### config.mk
export PLATFORM = ihp-sg13g2
export DESIGN_NAME = btn_pulse_gen
export DESIGN_NICKNAME = d
export VERILOG_FILES = /design/src/rtl/btn_pulse_gen.sv
export SDC_FILE = /design/constraint.sdc
export NUM_CORES = 1
export LEC_CHECK = 0
export BUFFER_PORTS_ARGS = -buffer_cell sg13g2_buf_1
export CAP_MARGIN = 20
export CORE_ASPECT_RATIO = 0.7
export CORE_MARGIN = 24
export CORE_UTILIZATION = 58
export DETAILED_ROUTE_END_ITERATION = 8
export PLACE_DENSITY = 0.93
export SYNTH_ARGS = -nofsm -noshare
export SYNTH_HDL_FRONTEND = slang
export SYNTH_SLANG_ARGS = --single-unit
### constraint.sdc
create_clock -name clk_16 -period 1.2 [get_ports clk_16]
set_input_delay 0.18 -clock clk_16 [delete_from_list [all_inputs] [get_ports clk_16]]
set_output_delay 0.18 -clock clk_16 [all_outputs]
set_load 0.005 [all_outputs]
### src/rtl/btn_pulse_gen.sv
// btn_pulse_gen: button front end for the VGA controller FSMs (clk_16 domain).
//
// Four raw pushbuttons are each synchronised (two flops), debounced and
// edge-detected.  The resulting requests go through a pending register and a
// fixed-priority arbiter so that at most one one-cycle command pulse is
// produced per clock.  A request that loses arbitration waits in the pending
// register and is issued later, so presses are never lost.
//
// Optional feature (compile-time macro BTN_REPEAT_EN): auto-repeat for left
// and right.  A repeat request fires REPEAT_DELAY cycles after the debounced
// press, then every REPEAT_PERIOD cycles while the button stays held.  With
// the macro undefined every button yields exactly one pulse per press.
//
// Ports:
//   clk_16         in   sole clock
//   rst_n          in   asynchronous active-low reset
//   btn_en_raw     in   raw button levels, active high, asynchronous
//   btn_back_raw   in
//   btn_left_raw   in
//   btn_right_raw  in
//   en             out  one-cycle command pulses, at most one high per cycle
//   back           out
//   left           out
//   right          out
//   pressed        out  debounced levels {right, left, back, en}

module btn_pulse_gen #(
  parameter int unsigned DEBOUNCE_CYC  = 16,
  parameter int unsigned CNT_W         = 8,
  parameter int unsigned REPEAT_DELAY  = 512,
  parameter int unsigned REPEAT_PERIOD = 128
) (
  input  logic       clk_16,
  input  logic       rst_n,
  input  logic       btn_en_raw,
  input  logic       btn_back_raw,
  input  logic       btn_left_raw,
  input  logic       btn_right_raw,
  output logic       en,
  output logic       back,
  output logic       left,
  output logic       right,
  output logic [3:0] pressed
);

  localparam int unsigned NumBtn = 4;
  localparam logic [CNT_W-1:0] CntLast = CNT_W'(DEBOUNCE_CYC - 1);

  // Channel order everywhere: bit 0 en, 1 back, 2 left, 3 right.
  logic [NumBtn-1:0] raw;
  assign raw = {btn_right_raw, btn_left_raw, btn_back_raw, btn_en_raw};

  // ---------------------------------------------------------------------------
  // Two-flop synchroniser
  // ---------------------------------------------------------------------------
  logic [NumBtn-1:0] sync1_q, sync2_q;

  always_ff @(posedge clk_16 or negedge rst_n) begin
    if (!rst_n) begin
      sync1_q <= '0;
      sync2_q <= '0;
    end else begin
      sync1_q <= raw;
      sync2_q <= sync1_q;
    end
  end

  // ---------------------------------------------------------------------------
  // Debounce: the level only flips after DEBOUNCE_CYC consecutive cycles of
  // disagreement; a single agreeing cycle restarts the count.
  // ---------------------------------------------------------------------------
  logic [NumBtn-1:0][CNT_W-1:0] cnt_q, cnt_d;
  logic [NumBtn-1:0]            lvl_q, lvl_d;

  always_comb begin
    cnt_d = cnt_q;
    lvl_d = lvl_q;
    for (int i = 0; i < NumBtn; i++) begin
      if (sync2_q[i] == lvl_q[i]) begin
        cnt_d[i] = '0;
      end else if (cnt_q[i] == CntLast) begin
        lvl_d[i] = sync2_q[i];
        cnt_d[i] = '0;
      end else begin
        cnt_d[i] = cnt_q[i] + CNT_W'(1);
      end
    end
  end

  always_ff @(posedge clk_16 or negedge rst_n) begin
    if (!rst_n) begin
      cnt_q <= '0;
      lvl_q <= '0;
    end else begin
      cnt_q <= cnt_d;
      lvl_q <= lvl_d;
    end
  end

  assign pressed = lvl_q;

  // Rising edge taken from the next-state level so the pulse leaves in the
  // same edge the debounced level rises.
  logic [NumBtn-1:0] edge_req;
  assign edge_req = lvl_d & ~lvl_q;

  // ---------------------------------------------------------------------------
  // Request sources
  // ---------------------------------------------------------------------------
  logic [NumBtn-1:0] new_req;

`ifdef BTN_REPEAT_EN
  localparam int unsigned RepMax = (REPEAT_DELAY > REPEAT_PERIOD) ? REPEAT_DELAY
                                                                  : REPEAT_PERIOD;
  localparam int unsigned RepW = $clog2(RepMax + 1);
  localparam logic [RepW-1:0] DelayLast  = RepW'(REPEAT_DELAY - 1);
  localparam logic [RepW-1:0] PeriodLast = RepW'(REPEAT_PERIOD - 1);

  // Index 0 serves left (channel 2), index 1 serves right (channel 3).
  logic [1:0][RepW-1:0] rep_cnt_q, rep_cnt_d;
  logic [1:0]           rep_first_q, rep_first_d;  // still waiting for first repeat
  logic [1:0]           rep_req;

  always_comb begin
    rep_cnt_d   = rep_cnt_q;
    rep_first_d = rep_first_q;
    rep_req     = '0;
    for (int i = 0; i < 2; i++) begin
      if (!lvl_q[i+2]) begin
        rep_cnt_d[i]   = '0;
        rep_first_d[i] = 1'b1;
      end else if (rep_cnt_q[i] == (rep_first_q[i] ? DelayLast : PeriodLast)) begin
        rep_cnt_d[i]   = '0;
        rep_first_d[i] = 1'b0;
        // A release already seen by the synchroniser suppresses the repeat,
        // so no extra pulse slips out while the release is being debounced.
        rep_req[i]     = sync2_q[i+2];
      end else begin
        rep_cnt_d[i] = rep_cnt_q[i] + RepW'(1);
      end
    end
  end

  always_ff @(posedge clk_16 or negedge rst_n) begin
    if (!rst_n) begin
      rep_cnt_q   <= '0;
      rep_first_q <= 2'b11;
    end else begin
      rep_cnt_q   <= rep_cnt_d;
      rep_first_q <= rep_first_d;
    end
  end

  assign new_req = edge_req | {rep_req, 2'b00};
`else
  assign new_req = edge_req;
`endif

  // ---------------------------------------------------------------------------
  // Pending register and fixed-priority arbiter (en > back > left > right)
  // ---------------------------------------------------------------------------
  logic [NumBtn-1:0] pend_q, pend_d;
  logic [NumBtn-1:0] cand;
  logic [NumBtn-1:0] grant_q, grant_d;

  always_comb begin
    cand    = pend_q | new_req;
    grant_d = '0;
    if (cand[0]) begin
      grant_d = 4'b0001;
    end else if (cand[1]) begin
      grant_d = 4'b0010;
    end else if (cand[2]) begin
      grant_d = 4'b0100;
    end else if (cand[3]) begin
      grant_d = 4'b1000;
    end
    // A repeated request for an already pending channel merges into it.
    pend_d = cand & ~grant_d;
  end

  always_ff @(posedge clk_16 or negedge rst_n) begin
    if (!rst_n) begin
      pend_q  <= '0;
      grant_q <= '0;
    end else begin
      pend_q  <= pend_d;
      grant_q <= grant_d;
    end
  end

  assign en    = grant_q[0];
  assign back  = grant_q[1];
  assign left  = grant_q[2];
  assign right = grant_q[3];

`ifndef SYNTHESIS
  localparam bit ParamsOk = (DEBOUNCE_CYC >= 2) && (DEBOUNCE_CYC <= 255) &&
                            ((CNT_W >= 32) || ((64'd1 << CNT_W) > 64'(DEBOUNCE_CYC))) &&
                            (REPEAT_DELAY >= 1) && (REPEAT_PERIOD >= 1);

  params_ok_a: assert property (@(posedge clk_16) ParamsOk)
    else $error("btn_pulse_gen: illegal parameter set");

  grant_onehot_a: assert property (@(posedge clk_16) disable iff (!rst_n)
                                   $onehot0(grant_q))
    else $error("btn_pulse_gen: more than one command pulse");
`endif

endmodule
### ihp-sg13g2_excerpts/config.mk
# Excerpt of ihp-sg13g2/config.mk
# A value set with ?= is a default, which the design's own settings replace.
export DONT_USE_CELLS += \
sg13g2_lgcp_1 \
sg13g2_sighold \
sg13g2_slgcp_1 \
sg13g2_dfrbp_2
export IO_PLACER_V ?= Metal2
export IO_PLACER_H ?= Metal3
export MIN_ROUTING_LAYER    ?= Metal2
export MAX_ROUTING_LAYER    ?= Metal5
### ihp-sg13g2_excerpts/tech.lef
# Excerpt of ihp-sg13g2/lef/sg13g2_tech.lef
LAYER Metal2
  TYPE ROUTING ;
  DIRECTION VERTICAL ;
  PITCH 0.48 ;
  WIDTH 0.20 ;
END Metal2
LAYER Metal3
  TYPE ROUTING ;
  DIRECTION HORIZONTAL ;
  PITCH 0.42 ;
  WIDTH 0.20 ;
END Metal3
LAYER Metal4
  TYPE ROUTING ;
  DIRECTION VERTICAL ;
  PITCH 0.48 ;
  WIDTH 0.20 ;
END Metal4
LAYER Metal5
  TYPE ROUTING ;
  DIRECTION HORIZONTAL ;
  PITCH 0.42 ;
  WIDTH 0.20 ;
END Metal5
# Excerpt of ihp-sg13g2/lef/sg13g2_stdcell.lef
SITE CoreSite
  CLASS CORE ;
  SIZE 0.48 BY 3.78 ;
END CoreSite
### ihp-sg13g2_excerpts/setRC.tcl
# Excerpt of ihp-sg13g2/setRC.tcl
# Resistance in kohm and capacitance in pF, per um of wire. Final timing uses extracted values instead.
set_layer_rc -layer Metal2 -resistance 2.53519E-03 -capacitance 1.69121E-04
set_layer_rc -layer Metal3 -resistance 1.54329E-03 -capacitance 1.82832E-04
set_layer_rc -layer Metal4 -resistance 6.31424E-04 -capacitance 1.66454E-04
set_layer_rc -layer Metal5 -resistance 6.84051E-04 -capacitance 8.57431E-05
set_wire_rc -signal -resistance 2.07259E-03 -capacitance 1.73072E-04
set_wire_rc -clock -resistance 2.48603E-03 -capacitance 1.44812E-04
### ihp-sg13g2_excerpts/cells.lib
/* Excerpt of the cell library that the flow read, with its values unchanged. It holds, for a
   selection of cell families, the type with the most instances after synthesis. Some cells of the
   worst setup path after layout are included. Some of that path's arcs have their delay table, with
   only the index points near the path's slews and loads. Further tables are examples, with their
   first few index points only. Other cells, attributes and tables are omitted. */
/* ihp-sg13g2/lib/sg13g2_stdcell_typ_1p20V_25C.lib */
library (sg13g2_stdcell_typ_1p20V_25C) {
  delay_model : table_lookup;
  capacitive_load_unit (1,pf);
  leakage_power_unit : "1pW";
  time_unit : "1ns";
  voltage_unit : "1V";
  nom_temperature : 25;
  nom_voltage : 1.2;
  operating_conditions (sg13g2_stdcell_typ_1p20V_25C) {
    process : 1;
    temperature : 25;
    voltage : 1.2;
  }
  power_lut_template (POWER_7x7ds1) {
    variable_1 : input_transition_time;
    variable_2 : total_output_net_capacitance;
  }
  lu_table_template (TIMING_DELAY_7x7ds1) {
    variable_1 : input_net_transition;
    variable_2 : total_output_net_capacitance;
  }
  power_lut_template (passive_POWER_7x1ds1) {
    variable_1 : input_transition_time;
  }
  cell (sg13g2_and4_1) {
    area : 14.5152;
    pin (X) {
      direction : "output";
      function : "(A*B*C*D)";
      max_capacitance : 0.3;
      timing () {
        related_pin : "A";
        timing_sense : positive_unate;
        timing_type : combinational;
        cell_rise (TIMING_DELAY_7x7ds1) {
          index_1 ("0.0966, 0.174");
          index_2 ("0.001, 0.0234, 0.039, 0.0648");
          values ( \
            "0.14386, 0.227413, 0.2729, 0.345443", \
            "0.168425, 0.252895, 0.298685, 0.371451" \
          );
        }
      }
    }
    pin (A) {
      direction : "input";
      capacitance : 0.00236977;
      rise_capacitance : 0.0023564;
      fall_capacitance : 0.00238314;
    }
    pin (B) {
      direction : "input";
      capacitance : 0.00249579;
      rise_capacitance : 0.00253026;
      fall_capacitance : 0.00246131;
    }
    pin (C) {
      direction : "input";
      capacitance : 0.00249119;
      rise_capacitance : 0.00253497;
      fall_capacitance : 0.00244741;
    }
    pin (D) {
      direction : "input";
      capacitance : 0.00249915;
      rise_capacitance : 0.00255237;
      fall_capacitance : 0.00244592;
    }
  }
  cell (sg13g2_and4_2) {
    area : 16.3296;
    pin (X) {
      direction : "output";
      function : "(A*B*C*D)";
      max_capacitance : 0.6;
      timing () {
        related_pin : "C";
        timing_sense : positive_unate;
        timing_type : combinational;
        cell_rise (TIMING_DELAY_7x7ds1) {
          index_1 ("0.0966, 0.174, 0.3294");
          index_2 ("0.001, 0.0468, 0.078");
          values ( \
            "0.193103, 0.292539, 0.340481", \
            "0.216531, 0.317117, 0.364783", \
            "0.254728, 0.358528, 0.406767" \
          );
        }
      }
    }
    pin (A) {
      direction : "input";
      capacitance : 0.00237367;
      rise_capacitance : 0.00236495;
      fall_capacitance : 0.0023824;
    }
    pin (B) {
      direction : "input";
      capacitance : 0.00249258;
      rise_capacitance : 0.00253172;
      fall_capacitance : 0.00245345;
    }
    pin (C) {
      direction : "input";
      capacitance : 0.00249039;
      rise_capacitance : 0.00253879;
      fall_capacitance : 0.00244199;
    }
    pin (D) {
      direction : "input";
      capacitance : 0.0024971;
      rise_capacitance : 0.00255491;
      fall_capacitance : 0.00243929;
    }
  }
  cell (sg13g2_dfrbpq_1) {
    area : 48.9888;
    cell_leakage_power : 510.516;
    pin (Q) {
      direction : "output";
      function : "IQ";
      max_capacitance : 0.3;
      timing () {
        related_pin : "CLK";
        timing_sense : non_unate;
        timing_type : rising_edge;
        cell_rise (TIMING_DELAY_7x7ds1) {
          index_1 ("0.0186, 0.0966");
          index_2 ("0.0234, 0.039");
          values ( \
            "0.221556, 0.264872", \
            "0.259702, 0.303134" \
          );
        }
      }
    }
    pin (CLK) {
      direction : "input";
      capacitance : 0.00276968;
      rise_capacitance : 0.00296935;
      fall_capacitance : 0.00253673;
      internal_power () {
        rise_power (passive_POWER_7x1ds1) {
          index_1 ("0.0186, 0.0966, 0.174");
          values ( \
            "0.0110468, 0.0106605, 0.0106869" \
          );
        }
      }
    }
    pin (D) {
      direction : "input";
      capacitance : 0.00141962;
      rise_capacitance : 0.00140953;
      fall_capacitance : 0.00142972;
    }
    pin (RESET_B) {
      direction : "input";
      capacitance : 0.00508666;
      rise_capacitance : 0.00509659;
      fall_capacitance : 0.00507838;
    }
    ff (IQ,IQN) {
      clear : "RESET_B'";
      clocked_on : "CLK";
      next_state : "D";
    }
  }
  cell (sg13g2_nand2_1) {
    area : 7.2576;
    cell_leakage_power : 81.2456;
    pin (Y) {
      direction : "output";
      function : "!(A*B)";
      max_capacitance : 0.3;
    }
    pin (A) {
      direction : "input";
      capacitance : 0.00288593;
      rise_capacitance : 0.00292764;
      fall_capacitance : 0.00284422;
    }
    pin (B) {
      direction : "input";
      capacitance : 0.00297812;
      rise_capacitance : 0.00309603;
      fall_capacitance : 0.0028602;
    }
  }
  cell (sg13g2_nor2_1) {
    area : 7.2576;
    cell_leakage_power : 82.9235;
    pin (Y) {
      direction : "output";
      function : "!(A+B)";
      max_capacitance : 0.3;
    }
    pin (A) {
      direction : "input";
      capacitance : 0.00304068;
      rise_capacitance : 0.00301218;
      fall_capacitance : 0.00306918;
    }
    pin (B) {
      direction : "input";
      capacitance : 0.00291906;
      rise_capacitance : 0.00299277;
      fall_capacitance : 0.00284534;
    }
  }
  cell (sg13g2_nor2b_1) {
    area : 9.072;
    pin (Y) {
      direction : "output";
      function : "!(A+!B_N)";
      max_capacitance : 0.3;
      timing () {
        related_pin : "B_N";
        timing_sense : positive_unate;
        timing_type : combinational;
        cell_fall (TIMING_DELAY_7x7ds1) {
          index_1 ("0.0186, 0.0966, 0.174");
          index_2 ("0.001, 0.0234");
          values ( \
            "0.0589287, 0.112919", \
            "0.0923238, 0.147495", \
            "0.113054, 0.169206" \
          );
        }
      }
    }
    pin (A) {
      direction : "input";
      capacitance : 0.00292348;
      rise_capacitance : 0.00299738;
      fall_capacitance : 0.00284958;
    }
    pin (B_N) {
      direction : "input";
      capacitance : 0.00226593;
      rise_capacitance : 0.00229613;
      fall_capacitance : 0.00223574;
    }
  }
  cell (sg13g2_nor3_2) {
    area : 16.3296;
    pin (Y) {
      direction : "output";
      function : "!(A+B+C)";
      max_capacitance : 0.6;
      timing () {
        related_pin : "B";
        timing_sense : negative_unate;
        timing_type : combinational;
        cell_fall (TIMING_DELAY_7x7ds1) {
          index_1 ("0.0186, 0.0966, 0.174");
          index_2 ("0.001, 0.0468");
          values ( \
            "0.0259962, 0.0790378", \
            "0.0530125, 0.125909", \
            "0.0680966, 0.161696" \
          );
        }
      }
    }
    pin (A) {
      direction : "input";
      capacitance : 0.00575969;
      rise_capacitance : 0.00569391;
      fall_capacitance : 0.00582547;
    }
    pin (B) {
      direction : "input";
      capacitance : 0.0057518;
      rise_capacitance : 0.00575015;
      fall_capacitance : 0.00575344;
    }
    pin (C) {
      direction : "input";
      capacitance : 0.00557185;
      rise_capacitance : 0.00574315;
      fall_capacitance : 0.00540054;
    }
  }
  cell (sg13g2_xor2_1) {
    area : 14.5152;
    cell_leakage_power : 184.817;
    pin (X) {
      direction : "output";
      function : "(A^B)";
      max_capacitance : 0.3;
      internal_power () {
        related_pin : "B";
        rise_power (POWER_7x7ds1) {
          index_1 ("0.0186, 0.0966, 0.174");
          index_2 ("0.001, 0.0234, 0.039");
          values ( \
            "0.00742155, 0.00698425, 0.00675817", \
            "0.00669373, 0.00663575, 0.00648968", \
            "0.00653117, 0.00655329, 0.00644609" \
          );
        }
      }
    }
    pin (A) {
      direction : "input";
      capacitance : 0.00574527;
      rise_capacitance : 0.00581365;
      fall_capacitance : 0.00567688;
    }
    pin (B) {
      direction : "input";
      capacitance : 0.00513561;
      rise_capacitance : 0.00521677;
      fall_capacitance : 0.00505445;
    }
  }
}
# [After elaboration in Yosys (flattened, before gate mapping)]
# Index checks and enable logic that the tools add are counted.
[totals] register_bits=52 in_bits=6 out_inout_bits=8 wordCells=46
[classes] n_addsub=4 n_eq_ne=8 muxes=20 n_bitwise=5
[op_table] operator="two-way mux 8 bit" count=8
[op_table] operator="adder 8 x 1 -> 8 bit (second input constant)" count=4
[op_table] operator="equality test 8 x 4 -> 1 bit (second input constant)" count=4
[op_table] operator="two-way mux 4 bit" count=4
[op_table] operator="AND 4 bit" count=2
[op_table] operator="two-way mux 1 bit" count=8
[op_table] operator="NOT 4 bit" count=2
[op_table] operator="equality test 1 bit" count=4
[op_table] operator="OR 4 bit" count=1

# [Logic depth before layout (Yosys ltp)]
[logic_depth] depth_word=11 ltp_mapped=5 depth_no_buf=4

# [Worst setup path after synthesis]
# No wires, ideal clock.
[synth_timing] path_type="register -> register" start="register cnt_q[1] (netlist name)" end="register grant_q[2]" setup_time_ns=0.122 t_arrival_ns=0.767 t_required_ns=1.078 setup_slack_ns=0.312 stages_incl_launch_ff=6 n_path_buf=1 synth_period_minus_slack_ns=0.888 cell_sequence="dfrbpq_1 -> and4_1 -> buf_8 -> and4_2 -> nor3_2 -> nor2b_1"
[synth_between] elab_chain_cells=6
[synth_lines] item="start, declared" line_no="72" rtl="logic [NumBtn-1:0][CNT_W-1:0] cnt_q, cnt_d;"
[synth_lines] item="start signal, assigned" line_no="95" rtl="cnt_q <= cnt_d;"
[synth_lines] item="equality test 8 x 4 -> 1 bit" line_no="81" rtl="end else if (cnt_q[i] == CntLast) begin"
[synth_lines] item="two-way mux 1 bit" line_no="81"
[synth_lines] item="two-way mux 1 bit" line_no="79" rtl="if (sync2_q[i] == lvl_q[i]) begin"
[synth_lines] item="AND 4 bit" line_no="105" rtl="assign edge_req = lvl_d & ~lvl_q;"
[synth_lines] item="OR 4 bit" line_no="167" rtl="cand = pend_q | new_req;"
[synth_lines] item="named net cand[0]" line_no="163" rtl="logic [NumBtn-1:0] cand;"
[synth_lines] item="two-way mux 4 bit" line_no="169" rtl="if (cand[0]) begin"
[synth_lines] item="named net grant_d[2]" line_no="164" rtl="logic [NumBtn-1:0] grant_q, grant_d;"
[synth_lines] item="end signal, assigned" line_no="188" rtl="grant_q <= grant_d;"
[synth_lines] item="end, declared" line_no="164"
# The timed path passes the listed nets, and every way through them passes these cells.

# [Final worst setup path]
[layout_timing] start="register cnt_q[0] (netlist name)" end="register grant_q[2]"
# The elaborated chain is that of the path after synthesis.

# [Cells and area after synthesis, for the excerpt's cell types]
[synth_cell_usage] cell_type="dfrbpq_1" count=51 area_um2=2498.4
[synth_cell_usage] cell_type="nor2_1" count=34 area_um2=246.8
[synth_cell_usage] cell_type="xor2_1" count=19 area_um2=275.8
[synth_cell_usage] cell_type="nand2_1" count=11 area_um2=79.8
[synth_cell_usage] cell_type="and4_1" count=5 area_um2=72.6
[synth_cell_usage] cell_type="nor2b_1" count=4 area_um2=36.3
[synth_cell_usage] cell_type="and4_2" count=1 area_um2=16.3
[synth_cell_usage] cell_type="nor3_2" count=1 area_um2=16.3
[synth_cell_usage] cell_type="types not in the excerpt (13)" count=50 area_um2=620.5
[synth_cell_usage] cell_type="all cells" count=176 area_um2=3862.9

# [Slew, load and delay along the final worst setup path]
# With extracted wires. A load is pins plus wire; the timer also models wire resistance, so a delay can differ from the table's value at that load.
[layout_path_start] path_type="register -> register" launch_clock_arrival_ns=0.2267
[layout_path_arcs] cell_type="dfrbpq_1" pins="CLK->Q" edges="rise->rise" input_wire_delay_ns=0.0000 in_slew_ns=0.0468 load_pF=0.0257 cell_delay_ns=0.2416 out_arrival_ns=0.4683
[layout_path_arcs] cell_type="and4_1" pins="A->X" edges="rise->rise" input_wire_delay_ns=0.0004 in_slew_ns=0.1103 load_pF=0.0260 cell_delay_ns=0.2393 out_arrival_ns=0.7080
[layout_path_arcs] cell_type="and4_2" pins="C->X" edges="rise->rise" input_wire_delay_ns=0.0002 in_slew_ns=0.1234 load_pF=0.0275 cell_delay_ns=0.2586 out_arrival_ns=0.9669
[layout_path_arcs] cell_type="nor3_2" pins="B->Y" edges="rise->fall" input_wire_delay_ns=0.0004 in_slew_ns=0.0897 load_pF=0.0147 cell_delay_ns=0.0718 out_arrival_ns=1.0390
[layout_path_arcs] cell_type="nor2b_1" pins="B_N->Y" edges="fall->fall" input_wire_delay_ns=0.0001 in_slew_ns=0.0476 load_pF=0.0029 cell_delay_ns=0.0760 out_arrival_ns=1.1152
[layout_capture] t_arrival_ns=1.1152 t_required_ns=1.3131 setup_slack_ns=0.1979

==> key figures <==
GRT
  • Vias in the first global route: around 1300
  • First-pass GRT wire length: between 7000 and 8000 um
  • Global Route Usage Sum: 4.14%
  • Metal3 global-route usage: 6.32%
  • Grt peak-use layer: Metal2
  • Metal2 Use GR: between 10 and 15%
  • Metal4 Use GR: 0%
  • GRT overflow: 0
  • Largest net degree at the start of global routing: 9
  • Initial antenna violation count: 0

CTS
  • CTS sink count: 51
  • Clock slew at reported path FFs: 50 ps
  • Cts bufs inserted: 9
  • Worst skew pair latency: 230 ps
  • Clk Tree Root Cell: buf_4
  • CTS Buffer Depth: 2
  • CTS tree: done
  • H-tree lvl count: 3

Yosys
  • Largest area contributor in the netlist: dfrbpq_1
  • Synth top area cells: dfrbpq_1 (65%), xor2_1 (7.1%), nor2_1 (6.4%)
  • Net Count, Synth: 182
  • Synth warn: 1
  • Synthesized area: 3860 sq um
  • Most frequent cell after synthesis: dfrbpq_1
  • Synth Instances: between 150 and 200
  • Top post-synthesis cells by count: dfrbpq_1 (51), nor2_1 (34), xor2_1 (19)
  • Sequential element share of the synthesized area: 64.7%
  • Average size of a mapped cell: about 22 sq um
  • Predominant post-synthesis flop cell: dfrbpq_1
  • #FFs+latches synth: 51
  • Synth top area share: 64.7%
  • Distinct cells, synth: 21

Placed design
  • Cells after DPL: 195
  • Final GP Congestion: between 0.4 and 0.5
  • DP HPWL: 3490 um
  • IO buf count: 13

STA
  • Final Hold Fails: 0
  • Highest clock rate: around 1000 MHz
  • Slew HR: 86.1%
  • Max-fanout violation count: 0
  • Tcrit/Tclk final: between 80% and 90%
  • Minimum clock period: 1000 ps
  • Setup violators final: 0
  • Actual slew at the worst max-slew pin: 348 ps
  • RSZ-0062 raised after global routing: false
  • Max-slew violations: 0
  • Clock skew: 4.40 ps
  • Worst hold slack: 28.2 ps
  • Setup TNS: 0 ps

Floorplan
  • Die H: between 100 and 150 um
  • TAP cells: 0
  • Die ar.: 16900 sq um
  • Die X: 146 um
  • Top Ports: 14
  • Row cnt: 17
  • Starting Density: 61.7%
  • Core area: 6260 sq um

Drt
  • Wire per inst: approximately 22 um
  • Drt initial violations: 35
  • DRT Pass-1 Iters: 4
  • Vias/cell: slightly below 6
  • Via count: ~1300
  • Final WL: roughly 4700 um
  • DRT antenna net count: 0
  • # DRC: 0

Critical path
  • CP Depth: 4
  • CP cell instances: and4_1 -> and4_2 -> nor3_2 -> nor2b_1
  • Buffers plus inverters on the worst setup path: 0
  • Crit path DAT: 1120 ps
  • CP max stage delay: 260 ps
  • Worst EP required: 1310 ps
  • Crit. End Element: register
  • Startpoint types: register
  • Slowest cell on crit path: and4_2
  • CP delay by family, top: simple AND/OR/NAND/NOR gates
  • Setup Crit Path Kind: reg2reg
  • Crit Path Max Fanout: 6
  • Worst R2R Path Depth: 4

Final layout
  • Antenna cell count: 0
  • Ratio of cells with drive above 1 in the final layout: 9.95%
  • Layout area overhead: 8.60%
  • Final nets: between 200 and 250
  • Fin cells: about 210

Run
  • Total of max-cap violations: 0

Power
  • LEAKAGE: 0.152 uW
  • PwrDens: 731 nW/um^2
  • Worst vdd ir: 0.00345 V

Outcome
  • Status: finished clean

Worst hold path
  • Hold Path Class: in2reg
  • Hold Crit Depth: 1
[sequential cells by signal, summed over array words and instances (netlist names)]
name and flops:
cnt_q 32, grant_q 4, sync1_q 4, pressed 4
pend_q 3, sync2_q 4
[metal layers]
metal	share of wire (%)	up-vias	routed length, um
Metal1	-	700	-
Metal2	58	552	2720
Metal3	42	6	1970
Metal4	0.40	0	19
Metal5	0	-	0
[metrics by stage]
stage / total power [uW] / utilization [%] / setup slack (ps) / instance area, sq um
3_3_place_gp: 2460 / 64.0 / 220 / 4000
6_report: 3070 / 67.0 / 198 / 4190
4_1_cts: 3080 / 66.5 / 175 / 4160
3_5_place_dp: 2460 / 64.0 / 191 / 4000
5_1_grt: 3160 / 67.0 / 86.7 / 4190
2_1_floorplan: 2420 / - / 312 / 3860
[cell type report]
type                    instances  area [sq um]
clock buffers                   9           131
clock inverters                 5          27.2
fillers                       277          2070
inverters                       4          21.8
multi-input cells             118          1300
flip-flops and latches         51          2500
repair buffers                 24           216
[worst paths after layout]
kind	start	endpoint	slack [ps]
max in group asynchronous	rst_n	pend_q[3]	670
max reg2reg	cnt_q[0]	grant_q[2]	200
max	cnt_q[0]	grant_q[2]	200
min in group asynchronous	rst_n	cnt_q[17]	250
min	btn_en_raw	sync1_q[0]	30
min reg2reg	sync1_q[3]	sync2_q[3]	200
[logic make-up (layout without fill, tap and decap cells)]
| group | count (synthesis) | count (layout) | synth area share (%) |
|---|---|---|---|
| muxes | 4 | 4 | 1.88 |
| DFF | 51 | 51 | 64.7 |
| buffers and inverters | 7 | 42 | 1.64 |
| AOI/OAI and AO/OA | 3 | 3 | 0.986 |
| and+or+nand+nor | 80 | 80 | 19.2 |
| xor gates and xnor gates | 31 | 31 | 11.6 |
[timing repair]
item,in CTS,in global routing
hold buffers,0,2
hold endpoints to repair,0,2
setup buffers,0,0
gates resized for setup,0,0
[where the power goes]
group          switching [uW]  total (uW)  internal [uW]
logic                    44.3        78.7           34.3
registers                27.5        2360           2330
clock network             340         629            288
[cells in the final DEF (no fill, tap or decap)]
cell / Yosys / routed
nor2b_1: 4 / 4
mux2_1: 4 / 4
nand3_1: 8 / 8
buf_2: 2 / 4
nor4_2: 3 / 3
xor2_1: 19 / 19
nand4_1: 6 / 6
inv_1: 4 / 9
buf_1: 0 / 17
dfrbpq_1: 51 / 51
a21oi_2: 2 / 2
and4_2: 1 / 1
and4_1: 5 / 5
xnor2_1: 12 / 12
a21oi_1: 1 / 1
nor3_1: 5 / 5
dlygate4sd3_1: 0 / 2
nor4_1: 1 / 1
and3_1: 1 / 1
buf_8: 1 / 1
nor2_1: 34 / 34
nand2_1: 11 / 11
nor3_2: 1 / 1
buf_4: 0 / 9
Note: power is estimated with default switching activity, not from simulation.
